`src/rtl/vga_frame_scheduler_if.sv`:
```
// Bundles the pixel tick, the raster outputs and the updater handshake of vga_frame_scheduler.
// master: the scheduler itself; slave: the pixel-clock divider / renderer / SNES updater side.
interface vga_frame_scheduler_if;
   logic       pix_en;
   logic [9:0] h_count;
   logic [9:0] v_count;
   logic       hsync;
   logic       vsync;
   logic       video_on;
   logic       frame_start;
   logic       upd_req;
   logic       upd_done;
   logic       upd_grant;
   logic       upd_abort;

   modport master (
      input  pix_en, upd_req, upd_done,
      output h_count, v_count, hsync, vsync, video_on, frame_start, upd_grant, upd_abort
   );

   modport slave (
      output pix_en, upd_req, upd_done,
      input  h_count, v_count, hsync, vsync, video_on, frame_start, upd_grant, upd_abort
   );
endinterface

```
`src/rtl/vga_frame_scheduler.sv`:
```
// VGA raster sequencer plus vertical-blank arbiter for the shared sprite-position registers.
// The updater may only own the registers between the last visible line and the guard lines,
// so the renderer never sees a half-written sprite.
module vga_frame_scheduler #(
   parameter int H_VISIBLE   = 640,
   parameter int H_FRONT     = 16,
   parameter int H_SYNC      = 96,
   parameter int H_BACK      = 48,
   parameter int V_VISIBLE   = 480,
   parameter int V_FRONT     = 10,
   parameter int V_SYNC      = 2,
   parameter int V_BACK      = 33,
   parameter int GUARD_LINES = 2
) (
   input logic                   clock,
   input logic                   reset,
   vga_frame_scheduler_if.master bus
);

   localparam int H_TOTAL = H_VISIBLE + H_FRONT + H_SYNC + H_BACK;
   localparam int V_TOTAL = V_VISIBLE + V_FRONT + V_SYNC + V_BACK;

   localparam logic [9:0] H_LAST   = 10'(H_TOTAL - 1);
   localparam logic [9:0] V_LAST   = 10'(V_TOTAL - 1);
   localparam logic [9:0] H_VIS    = 10'(H_VISIBLE);
   localparam logic [9:0] V_VIS    = 10'(V_VISIBLE);
   localparam logic [9:0] HS_FIRST = 10'(H_VISIBLE + H_FRONT);
   localparam logic [9:0] HS_LAST  = 10'(H_VISIBLE + H_FRONT + H_SYNC - 1);
   localparam logic [9:0] VS_FIRST = 10'(V_VISIBLE + V_FRONT);
   localparam logic [9:0] VS_LAST  = 10'(V_VISIBLE + V_FRONT + V_SYNC - 1);
   localparam logic [9:0] WIN_END  = 10'(V_TOTAL - GUARD_LINES);

   localparam logic [1:0] ST_IDLE  = 2'd0;
   localparam logic [1:0] ST_ARMED = 2'd1;
   localparam logic [1:0] ST_GRANT = 2'd2;
   localparam logic [1:0] ST_HOLD  = 2'd3;

   logic [9:0] r_h_count;
   logic [9:0] r_v_count;
   logic       r_frame_start;
   logic [1:0] r_state;
   logic       r_grant;
   logic       r_abort;

   logic       w_h_last;
   logic       w_v_last;
   logic       w_window;
   logic [1:0] w_state_nxt;
   logic       w_abort_nxt;

   assign w_h_last = (r_h_count == H_LAST);
   assign w_v_last = (r_v_count == V_LAST);
   // Update window: vertical blank minus the trailing guard lines.
   assign w_window = (r_v_count >= V_VIS) && (r_v_count < WIN_END);

   // Raster counters advance on the pixel tick; the line counter steps on each line wrap.
   always_ff @(posedge clock) begin
      if (reset) begin
         r_h_count <= '0;
         r_v_count <= '0;
      end else if (bus.pix_en) begin
         if (w_h_last) begin
            r_h_count <= '0;
            r_v_count <= w_v_last ? 10'd0 : r_v_count + 10'd1;
         end else begin
            r_h_count <= r_h_count + 10'd1;
         end
      end
   end

   // Frame pulse lands in the same clock the counters first read (0,0) after a full-frame wrap.
   always_ff @(posedge clock) begin
      if (reset) r_frame_start <= 1'b0;
      else       r_frame_start <= bus.pix_en && w_h_last && w_v_last;
   end

   // Arbiter next-state: one grant per request, done beats a simultaneous window close.
   always_comb begin
      w_state_nxt = r_state;
      w_abort_nxt = 1'b0;
      case (r_state)
         ST_IDLE: begin
            if (bus.upd_req) w_state_nxt = w_window ? ST_GRANT : ST_ARMED;
         end
         ST_ARMED: begin
            if (!bus.upd_req)  w_state_nxt = ST_IDLE;
            else if (w_window) w_state_nxt = ST_GRANT;
         end
         ST_GRANT: begin
            if (bus.upd_done) begin
               w_state_nxt = ST_HOLD;
            end else if (!bus.upd_req) begin
               w_state_nxt = ST_IDLE;
            end else if (!w_window) begin
               w_state_nxt = ST_IDLE;
               w_abort_nxt = 1'b1;
            end
         end
         ST_HOLD: begin
            if (!bus.upd_req) w_state_nxt = ST_IDLE;
         end
         default: w_state_nxt = ST_IDLE;
      endcase
   end

   // Arbiter state and registered grant/abort outputs.
   always_ff @(posedge clock) begin
      if (reset) begin
         r_state <= ST_IDLE;
         r_grant <= 1'b0;
         r_abort <= 1'b0;
      end else begin
         r_state <= w_state_nxt;
         r_grant <= (w_state_nxt == ST_GRANT);
         r_abort <= w_abort_nxt;
      end
   end

   assign bus.h_count     = r_h_count;
   assign bus.v_count     = r_v_count;
   assign bus.hsync       = ~((r_h_count >= HS_FIRST) && (r_h_count <= HS_LAST));
   assign bus.vsync       = ~((r_v_count >= VS_FIRST) && (r_v_count <= VS_LAST));
   assign bus.video_on    = (r_h_count < H_VIS) && (r_v_count < V_VIS);
   assign bus.frame_start = r_frame_start;
   assign bus.upd_grant   = r_grant;
   assign bus.upd_abort   = r_abort;

endmodule

```
`src/flat_wrapper.sv`:
```
// flat-port wrapper written by rule: the top's interface ports become plain ports
module vga_frame_scheduler_flat 
#(
   parameter int H_VISIBLE   = 640,
   parameter int H_FRONT     = 16,
   parameter int H_SYNC      = 96,
   parameter int H_BACK      = 48,
   parameter int V_VISIBLE   = 480,
   parameter int V_FRONT     = 10,
   parameter int V_SYNC      = 2,
   parameter int V_BACK      = 33,
   parameter int GUARD_LINES = 2
)
  (clock, reset, bus_pix_en, bus_upd_req, bus_upd_done, bus_h_count, bus_v_count, bus_hsync, bus_vsync, bus_video_on, bus_frame_start, bus_upd_grant, bus_upd_abort);
  vga_frame_scheduler_if bus_i ();
  input logic clock;
  input logic reset;
  input wire logic [$bits(bus_i.pix_en)-1:0] bus_pix_en;
  input wire logic [$bits(bus_i.upd_req)-1:0] bus_upd_req;
  input wire logic [$bits(bus_i.upd_done)-1:0] bus_upd_done;
  output wire logic [$bits(bus_i.h_count)-1:0] bus_h_count;
  output wire logic [$bits(bus_i.v_count)-1:0] bus_v_count;
  output wire logic [$bits(bus_i.hsync)-1:0] bus_hsync;
  output wire logic [$bits(bus_i.vsync)-1:0] bus_vsync;
  output wire logic [$bits(bus_i.video_on)-1:0] bus_video_on;
  output wire logic [$bits(bus_i.frame_start)-1:0] bus_frame_start;
  output wire logic [$bits(bus_i.upd_grant)-1:0] bus_upd_grant;
  output wire logic [$bits(bus_i.upd_abort)-1:0] bus_upd_abort;
  assign bus_i.pix_en = bus_pix_en;
  assign bus_i.upd_req = bus_upd_req;
  assign bus_i.upd_done = bus_upd_done;
  assign bus_h_count = bus_i.h_count;
  assign bus_v_count = bus_i.v_count;
  assign bus_hsync = bus_i.hsync;
  assign bus_vsync = bus_i.vsync;
  assign bus_video_on = bus_i.video_on;
  assign bus_frame_start = bus_i.frame_start;
  assign bus_upd_grant = bus_i.upd_grant;
  assign bus_upd_abort = bus_i.upd_abort;
  vga_frame_scheduler #(.H_VISIBLE(H_VISIBLE), .H_FRONT(H_FRONT), .H_SYNC(H_SYNC), .H_BACK(H_BACK), .V_VISIBLE(V_VISIBLE), .V_FRONT(V_FRONT), .V_SYNC(V_SYNC), .V_BACK(V_BACK), .GUARD_LINES(GUARD_LINES)) u_core (.clock(clock), .reset(reset), .bus(bus_i));
endmodule
```
`config.mk`:
```
export PLATFORM = ihp-sg13g2
export DESIGN_NAME = vga_frame_scheduler_flat
export DESIGN_NICKNAME = d
export VERILOG_FILES = /design/src/rtl/vga_frame_scheduler_if.sv /design/src/rtl/vga_frame_scheduler.sv /design/src/flat_wrapper.sv
export SDC_FILE = /design/constraint.sdc
export NUM_CORES = 1
export LEC_CHECK = 0
export BUFFER_PORTS_ARGS = -buffer_cell sg13g2_buf_2
export CORE_UTILIZATION = 41
export CTS_BUF_LIST = sg13g2_buf_16
export CTS_CLUSTER_SIZE = 5
export DETAILED_ROUTE_END_ITERATION = 6
export GPL_TIMING_DRIVEN = 0
export PLACE_DENSITY_LB_ADDON = 0.08
export SYNTH_ARGS = -nofsm -noshare
export SYNTH_HDL_FRONTEND = slang
export SYNTH_SLANG_ARGS = --single-unit
```
`constraint.sdc`:
```
create_clock -name clock -period 1.5 [get_ports clock]
set_clock_uncertainty 0.05 [all_clocks]
set_input_delay 0.3 -clock clock [delete_from_list [all_inputs] [get_ports clock]]
set_output_delay 0.3 -clock clock [all_outputs]
set_load 0.05 [all_outputs]
```
==> flow_summary.ini, run 1 <==
[run_status]
outcome = completed

[synthesis]
ys_top_cells_by_area = dfrbpq_1 49%, mux2_1 6.5%, nor2_1 6.1%
yosys.area.top_type = dfrbpq_1
synthCells = 152
synth_flop_cell = dfrbpq_1
synthSimpleGateAreaFrac = 0.294
synthXorXnorAreaFrac = 0.0576
ys.warnings.count = 1
synth.distinct_cells = 28
yosysSeqAreaShare = 0.486
synth_mux_area_frac = 0.0648
avgSynthCellArea_um2 = 16.6
synth-seq-cells = 25
synth_comb_area_leader = simple AND/OR/NAND/NOR gates
yosys.area.top_type_share = 0.486
synth_compound_area_frac = 0.0569
syn_area_um2 = 2520

[clocking]
cts_sinks = 25
cts_buffers = 5
cts_max_path_buffers = 2
ctsResizeCount = 0
cts-hold-fix-buffers = 0
cts_tree = done
insertion_delay_ns = 0.13
htreeDepth = 2
cts-root-buf = buf_16
cts_setup_buffers = 0
clkTransAtPathRegs_ns = 0.02

[worst_setup_path]
required_ns = 1.15
cp-end-kind = output pin
r2r-start = u_core.bus.h_count[0]$_SDFFE_PP0P_
path_class = reg2out
r2r_cells = 6
r2r_slack_ns = 0.15
cp-start-kind = flip-flop
regToRegEndpoint = u_core.bus.frame_start$_SDFF_PP0_
arrival_ns = 1.06
path_max_fanout = 7

[global_route]
grt_pass1_wl_um = 7210
grt_overflow_total = 0
grt_usage = 0.0511
grt_max_degree = 9
first_global_vias = 1216
antenna_found_initial = 0

[cells_and_area]
fin_util = 0.549
layout-drive-gt1-share = 0.175
design.final.nets = 221
fill_cells = 351
syn_to_final_growth_pct = 28.2
final_cells = 217
diodes = 0

[run]
cap_violations = 0

[die]
die_area_um2 = 12900
initial_core_util = 0.428
fp.dieH_um = 113
tap_cells = 0
io_pins = 31
rows = 20
core_area_um2 = 5880
die_w_um = 113

[worst_hold_path]
min_path_type = reg2reg
min_to = u_core.bus.upd_abort$_SDFF_PP0_
holdPathStages = 1
hp-start = u_core.r_state[1]$_SDFF_PP0_

[power]
ir_drop_uv = 3540
p_leak_nw = 178
p_total_mw = 1.65
power_density_nw_per_um2 = 510

[place]
placedCellCount = 209
gp_congestion = 0.470
dpl.hpwl_um = 3590
io_buffers = 29

[timing]
holdWs_ns = 0.253
drv_fanout = 0
min_period_ns = 1.41
final_hold_viol_count = 0
final.period_utilization = 0.937
setup_viol = 0
slew_headroom = 0.870
rsz0062_at_grt = no
worst_pin_slew_ns = 0.326
slew_violations = 0
fmax_mhz = 712
tns_ns = 0

[routing]
avgRoutedWirePerCell_um = 20.5
antenna_left = 0
wl_metal3_um = 1820
routed_wl_um = 4440
drc = 0
first_iter_violations = 100
dr_wl_metal4_um = 88
wl_metal2_um = 2540
firstDrtPassIters = 4
dr_total_vias = 1189
viasPerCell = 5.48
==> cells in the mapped netlist (2+ instances only) <==
cell type	n
a21o_1	4
a21oi_1	2
a221oi_1	2
and3_1	3
and4_1	2
buf_1	5
dfrbpq_1	25
inv_1	8
mux2_1	9
nand2_1	9
nand3_1	7
nand3b_1	2
nand4_1	4
nor2_1	21
nor2b_1	8
nor3_1	8
nor4_1	8
o21ai_1	5
or2_1	3
xnor2_1	7
xor2_1	3
==> per-stage QoR <==
step / cell area, um^2 / setup slack, ns
6_report: 3230 / 0.0947
5_1_grt: 3230 / 0.0203
4_1_cts: 3230 / 0.0903
3_5_place_dp: 2980 / -0.0209
3_3_place_gp: 2960 / -0.0195
2_1_floorplan: 2690 / 0.0107
==> kinds of logic after synthesis <==
family / Yosys count
other: 1
and+or+nand+nor: 80
xor gates and xnor gates: 10
muxes: 9
AOI/OAI and AO/OA: 13
buffers and inverters: 14
DFF: 25
==> layout by cell type (no fill, tap or decap) <==
| cell type | netlist | layout |
|---|---|---|
| nor4_1 | 8 | 8 |
| and3_1 | 3 | 3 |
| a221oi_1 | 2 | 2 |
| or2_2 | 1 | 1 |
| or3_1 | 1 | 1 |
| and2_1 | 1 | 1 |
| nand3b_1 | 2 | 2 |
| nor2b_1 | 8 | 8 |
| mux2_1 | 9 | 9 |
| o21ai_1 | 5 | 5 |
| or2_1 | 3 | 3 |
| buf_1 | 5 | 8 |
| dfrbpq_1 | 25 | 25 |
| nand2_1 | 9 | 9 |
| nor2_1 | 21 | 21 |
| nand3_1 | 7 | 7 |
| buf_16 | 0 | 5 |
| xnor2_1 | 7 | 7 |
| a21oi_1 | 2 | 2 |
| nand4_1 | 4 | 4 |
| nor4_2 | 1 | 1 |
| buf_2 | 0 | 30 |
| xor2_1 | 3 | 3 |
| nand2b_1 | 1 | 1 |
| tiehi | 1 | 25 |
| a21o_1 | 4 | 4 |
| nor3_1 | 8 | 8 |
| and4_1 | 2 | 2 |
| buf_4 | 1 | 1 |
| inv_1 | 8 | 11 |
==> area by class of cell <==
| class | count | area [um^2] | share of cell area |
|---|---|---|---|
| Sequential cell | 25 | 1220 | 0.379 |
| Multi-Input combinational cell | 112 | 1190 | 0.369 |
| Timing Repair Buffer | 33 | 294 | 0.0910 |
| Clock buffer | 5 | 227 | 0.0702 |
| Tie cell | 25 | 181 | 0.0562 |
| Buffer | 6 | 50.8 | 0.0157 |
| Inverter | 8 | 43.5 | 0.0135 |
| Clock inverter | 3 | 16.3 | 0.00506 |
==> critical path: stages (launching register included) <==
cell and delay, ns:
dfrbpq_1 0.24, nand4_1 0.20, nor2_1 0.15, nand4_1 0.15, buf_2 0.18
==> worst max-delay path by stage <==
stage          slack, ns                                end                                from  cells after the start
5_1_grt             0.02                          bus_vsync  u_core.bus.v_count[6]$_SDFFE_PP0P_                      4
4_1_cts             0.09                          bus_vsync  u_core.bus.v_count[6]$_SDFFE_PP0P_                      4
3_5_place_dp       -0.02  u_core.bus.frame_start$_SDFF_PP0_                          bus_pix_en                      7
2_1_floorplan       0.01                          bus_vsync  u_core.bus.v_count[6]$_SDFFE_PP0P_                      3
3_3_place_gp       -0.02  u_core.bus.frame_start$_SDFF_PP0_                          bus_pix_en                      6
6_report            0.09                          bus_vsync  u_core.bus.v_count[6]$_SDFFE_PP0P_                      4
==> state kept, by name, summed over array words and instances (netlist names) <==
register / flops
u_core.bus.h_count: 10
u_core.bus.v_count: 10
u_core.r_state: 2
u_core.bus.frame_start: 1
u_core.bus.upd_abort: 1
u_core.bus.upd_grant: 1
==> per-layer routing <==
layer | vias up | GRT usage | share of wire
Metal5 | - | 0 | 0
Metal1 | 653 | - | -
Metal3 | 19 | 0.0739 | 0.41
Metal4 | 0 | 0.000757 | 0.020
Metal2 | 517 | 0.138 | 0.57
==> power breakdown <==
part	internal, mW	switching, mW
Sequential	0.912	0.00513
Combinational	0.0144	0.0323
Clock	0.491	0.193
No activity file was read; power rests on OpenSTA's default activity.
==> run 2: changes to the inputs <==
- GPL_TIMING_DRIVEN: 0 -> default
==> run 2 against run 1 <==
  * Clock-buffer cell count stayed put
  * Sequential share of layout area is 0.43 points higher
  * Largest cell class unchanged
  * Largest power group unchanged
  * First-iteration DRC count is 44% lower
  * Critical endpoint unchanged
  * Design area is 1.1% lower
  * Global-route usage is 0.098 points lower
  * Non-clock buffer count is 4 lower
  * Critical path type unchanged
  * Via count is 1.9% lower
  * Worst setup slack better by 0.032 ns
  * Flip-flop and latch count stayed put
  * Register-to-register slack better by 0.03 ns
==> flow_summary.ini, run 2 (synthesized netlist as in run 1, its figures left out) <==
[timing]
timing.final.ws_setup_ns = 0.127
worst_pin_slew_ns = 0.339
setup_viol = 0
tns_ns = 0
drv_fanout = 0
slew_violations = 0
slew_headroom = 0.865
rsz0062_at_grt = no
final.period_utilization = 0.915
min_period_ns = 1.37
fmax_mhz = 728
final_hold_viol_count = 0

[power]
power_density_nw_per_um2 = 516
ir_drop_uv = 5960
p_total_mw = 1.65
p_leak_nw = 179

[clocking]
insertion_delay_ns = 0.13
cts_sinks = 25
clkTransAtPathRegs_ns = 0.02
htreeDepth = 2
cts-root-buf = buf_16
cts_max_path_buffers = 2
cts-hold-fix-buffers = 0
cts_buffers = 5
cts_tree = done
ctsResizeCount = 0
cts_setup_buffers = 0

[run_status]
outcome = completed

[die]
fp.dieH_um = 113
core_area_um2 = 5880
die_w_um = 113
initial_core_util = 0.428
rows = 20
die_area_um2 = 12900
tap_cells = 0
io_pins = 31

[worst_setup_path]
startpoint = u_core.bus.v_count[6]$_SDFFE_PP0P_
cp_num_buf_inv = 1
regToRegEndpoint = u_core.bus.frame_start$_SDFF_PP0_
crit_family = simple AND/OR/NAND/NOR gates
path_class = reg2out
r2r_cells = 4
r2r_slack_ns = 0.18
cp_cell_sequence = nand4_1, nor2_1, nand4_1, buf_2
crit_top_cell = nand4_1
cp-start-kind = flip-flop
cpMaxStageDelayCell = dfrbpq_1
arrival_ns = 1.02
crit_end = bus_vsync
r2r-start = u_core.bus.h_count[0]$_SDFFE_PP0P_
max_stage_delay_ns = 0.24
crit_cells = 4
required_ns = 1.15
path_max_fanout = 7
cp-end-kind = output pin

[cells_and_area]
final_common_cell = buf_2
layout-drive-gt1-share = 0.174
finish.instance_area_um2 = 3190
syn_to_final_growth_pct = 26.8
design.final.nets = 217
diodes = 0
final_cell_mix = 30 x buf_2, 25 x dfrbpq_1, 25 x tiehi

[routing]
viasPerCell = 5.48
avgRoutedWirePerCell_um = 20.8
dr_total_vias = 1167
first_iter_violations = 56
routed_wl_um = 4440
firstDrtPassIters = 4
antenna_left = 0
drc = 0

[place]
dpl.hpwl_um = 3500
pre_cts_ws_ns = 0.0580
io_buffers = 30
place_area_um2 = 2950
gp_congestion = 0.472

[global_route]
grt_max_degree = 9
grt_overflow_total = 0
grt_usage = 0.0501
antenna_found_initial = 0
first_global_vias = 1144
grt_pass1_wl_um = 7050

[worst_hold_path]
min_path_type = reg2reg

[run]
cap_violations = 0
==> run 2: area by class of cell <==
cell class                      instances  area (um^2)
Fill cell                             350         2690
Sequential cell                        25         1220
Multi-Input combinational cell        112         1190
Timing Repair Buffer                   35          308
Clock buffer                            5          227
Tie cell                               25          181
Inverter                                8         43.5
Clock inverter                          3         16.3
==> run 2: metal layers <==
layer	part of all wire	GRT usage	routed length, um
Metal3	0.40	0.0702	1780
Metal4	0.029	0.00114	128
Metal2	0.57	0.138	2530
Metal5	0	0	0
==> run 2: power by group <==
part	switching, mW	internal (mW)
clock network	0.195	0.491
registers	0.00517	0.912
logic	0.0316	0.0140
==> run 2: through the flow <==
step | utilization | cells | hold WS [ns]
floorplan | - | 176 | 0.225
global placement | 0.502 | 205 | 0.240
detailed placement | 0.502 | 205 | 0.249
CTS | 0.543 | 213 | 0.256
global route | 0.543 | 213 | 0.269
finish | 0.543 | 213 | 0.253
==> run 2: worst register-to-register path, stage by stage (launching register included) <==
cell,delay (ns)
dfrbpq_1,0.23
nand4_1,0.25
nor4_2,0.33
and4_1,0.25
and2_1,0.10
==> run 2: worst min path at each step <==
stage	start	end	slack (ns)	cells after the start
after detailed placement	u_core.r_state[1]$_SDFF_PP0_	u_core.bus.upd_abort$_SDFF_PP0_	0.25	1
after global routing	u_core.r_state[1]$_SDFF_PP0_	u_core.bus.upd_abort$_SDFF_PP0_	0.27	1
after floorplan	u_core.r_state[1]$_SDFF_PP0_	u_core.bus.upd_abort$_SDFF_PP0_	0.23	1
final	u_core.r_state[1]$_SDFF_PP0_	u_core.bus.upd_abort$_SDFF_PP0_	0.25	1
after CTS	u_core.r_state[1]$_SDFF_PP0_	u_core.bus.upd_abort$_SDFF_PP0_	0.26	1
after global placement	u_core.r_state[1]$_SDFF_PP0_	u_core.bus.upd_abort$_SDFF_PP0_	0.24	1
==> run 3: changes to the inputs <==
- CORE_MARGIN: default -> 22
==> run 3 against run 2 <==
  * Hold slack barely moved
  * Largest power group unchanged
  * Clock power is 1% higher
  * Core utilization is 0.088 points lower
  * Total power increased by 0.54%
==> flow_summary.ini, run 3 (synthesized netlist as in run 1, its figures left out) <==
[run_status]
outcome = completed

[routing]
wl_metal2_um = 2670
drc = 0
avgRoutedWirePerCell_um = 21.5
first_iter_violations = 58
top_layer = Metal4
routed_wl_um = 4630
dr_wl_metal4_um = 62
wl_metal3_um = 1890
viasPerCell = 5.50
dr_total_vias = 1183
firstDrtPassIters = 4
antenna_left = 0

[worst_setup_path]
r2r_cells = 4
cp_cell_sequence = nand4_1, nor2_1, nand4_1, buf_2
path_class = reg2out
r2r-start = u_core.bus.h_count[0]$_SDFFE_PP0P_
required_ns = 1.15
cp-end-kind = output pin
r2r_slack_ns = 0.21
crit_top_cell = nand4_1
path_max_fanout = 7
arrival_ns = 1.01
max_stage_delay_ns = 0.24
cpMaxStageDelayCell = dfrbpq_1
regToRegEndpoint = u_core.bus.v_count[8]$_SDFFE_PP0P_
cp-start-kind = flip-flop

[die]
initial_core_util = 0.426
die_area_um2 = 15000
die_w_um = 122
core_area_um2 = 5910
tap_cells = 0
rows = 20
io_pins = 31
fp.dieH_um = 122

[timing]
min_period_ns = 1.36
setup_viol = 0
final.period_utilization = 0.908
slew_headroom = 0.868
worst_pin_slew_ns = 0.331
tns_ns = 0
rsz0062_at_grt = no
fmax_mhz = 735
timing.final.ws_setup_ns = 0.139
slew_violations = 0
drv_fanout = 0
final_hold_viol_count = 0
holdWs_ns = 0.253

[global_route]
grt_usage = 0.0449
antenna_found_initial = 0
grt_overflow_total = 0
grt_pass1_wl_um = 7360
grt_max_degree = 9
first_global_vias = 1238

[power]
ir_drop_uv = 4350
power_density_nw_per_um2 = 517
p_leak_nw = 178

[place]
dpl.hpwl_um = 3660
pre_cts_ws_ns = 0.0836
place_area_um2 = 2960
io_buffers = 30
gp_congestion = 0.484

[clocking]
cts-root-buf = buf_16
htreeDepth = 2
cts_setup_buffers = 0
clkTransAtPathRegs_ns = 0.02
cts_max_path_buffers = 2
cts_buffers = 5
ctsResizeCount = 0
cts_tree = done
insertion_delay_ns = 0.14
cts-hold-fix-buffers = 0
cts_sinks = 25

[worst_hold_path]
hp-start = u_core.r_state[1]$_SDFF_PP0_
min_to = u_core.bus.upd_abort$_SDFF_PP0_
min_path_type = reg2reg
holdPathStages = 1

[cells_and_area]
layout-drive-gt1-share = 0.172
fill_cells = 366
regArea_um2 = 1220
final_cell_mix = 30 x buf_2, 25 x dfrbpq_1, 25 x tiehi
fin_util = 0.542
design.final.nets = 219
diodes = 0
finish.instance_area_um2 = 3210
multi_input_area_um2 = 1190
syn_to_final_growth_pct = 27.4
final_common_cell = buf_2

[run]
cap_violations = 0
-- run 3: cell count changes in the layout (fill, tap and decap cells not counted), sizes merged --
cell	previous run	this run
buf	40	42
-- run 3: worst max-delay path by stage --
stage	from	to	slack (ns)	depth (start not counted)
floorplan	u_core.bus.v_count[6]$_SDFFE_PP0P_	bus_vsync	0.01	3
global placement	bus_pix_en	u_core.bus.v_count[7]$_SDFFE_PP0P_	0.10	5
detailed placement	bus_pix_en	u_core.bus.v_count[7]$_SDFFE_PP0P_	0.08	5
CTS	u_core.bus.v_count[7]$_SDFFE_PP0P_	bus_vsync	0.11	4
global route	u_core.bus.v_count[7]$_SDFFE_PP0P_	bus_vsync	0.04	4
finish	u_core.bus.v_count[6]$_SDFFE_PP0P_	bus_vsync	0.14	4
-- run 3: worst max-delay path, delay by kind of cell, from the launching register on --
family                 cells  cell delay [ns]
and+or+nand+nor            3             0.47
DFF                        1             0.24
buffers and inverters      1             0.17
-- run 3: area by class of cell --
cell class	count	share of cell area
Tie cell	25	0.0566
Inverter	8	0.0136
Clock buffer	5	0.0707
Clock inverter	3	0.00509
Multi-Input combinational cell	112	0.372
Timing Repair Buffer	37	0.101
Sequential cell	25	0.382
-- run 3: metrics by stage --
step / power, mW / cells
final: 1.66 / 215
after global routing: 1.70 / 215
after floorplan: 0.955 / 176
after global placement: 0.968 / 207
after detailed placement: 0.969 / 207
after CTS: 1.67 / 215
-- run 3: where the power goes --
group	switching, mW	internal [mW]	total, mW
Clock	0.204	0.491	0.695
Sequential	0.00511	0.912	0.917
Combinational	0.0316	0.0143	0.0459
Total	0.240	1.42	1.66
-- run 3: routing by layer --
| layer | track usage | up-vias |
|---|---|---|
| Metal4 | 0 | 0 |
| Metal5 | 0 | - |
| Metal2 | 0.125 | 519 |
| Metal3 | 0.0629 | 18 |
| Metal1 | - | 646 |
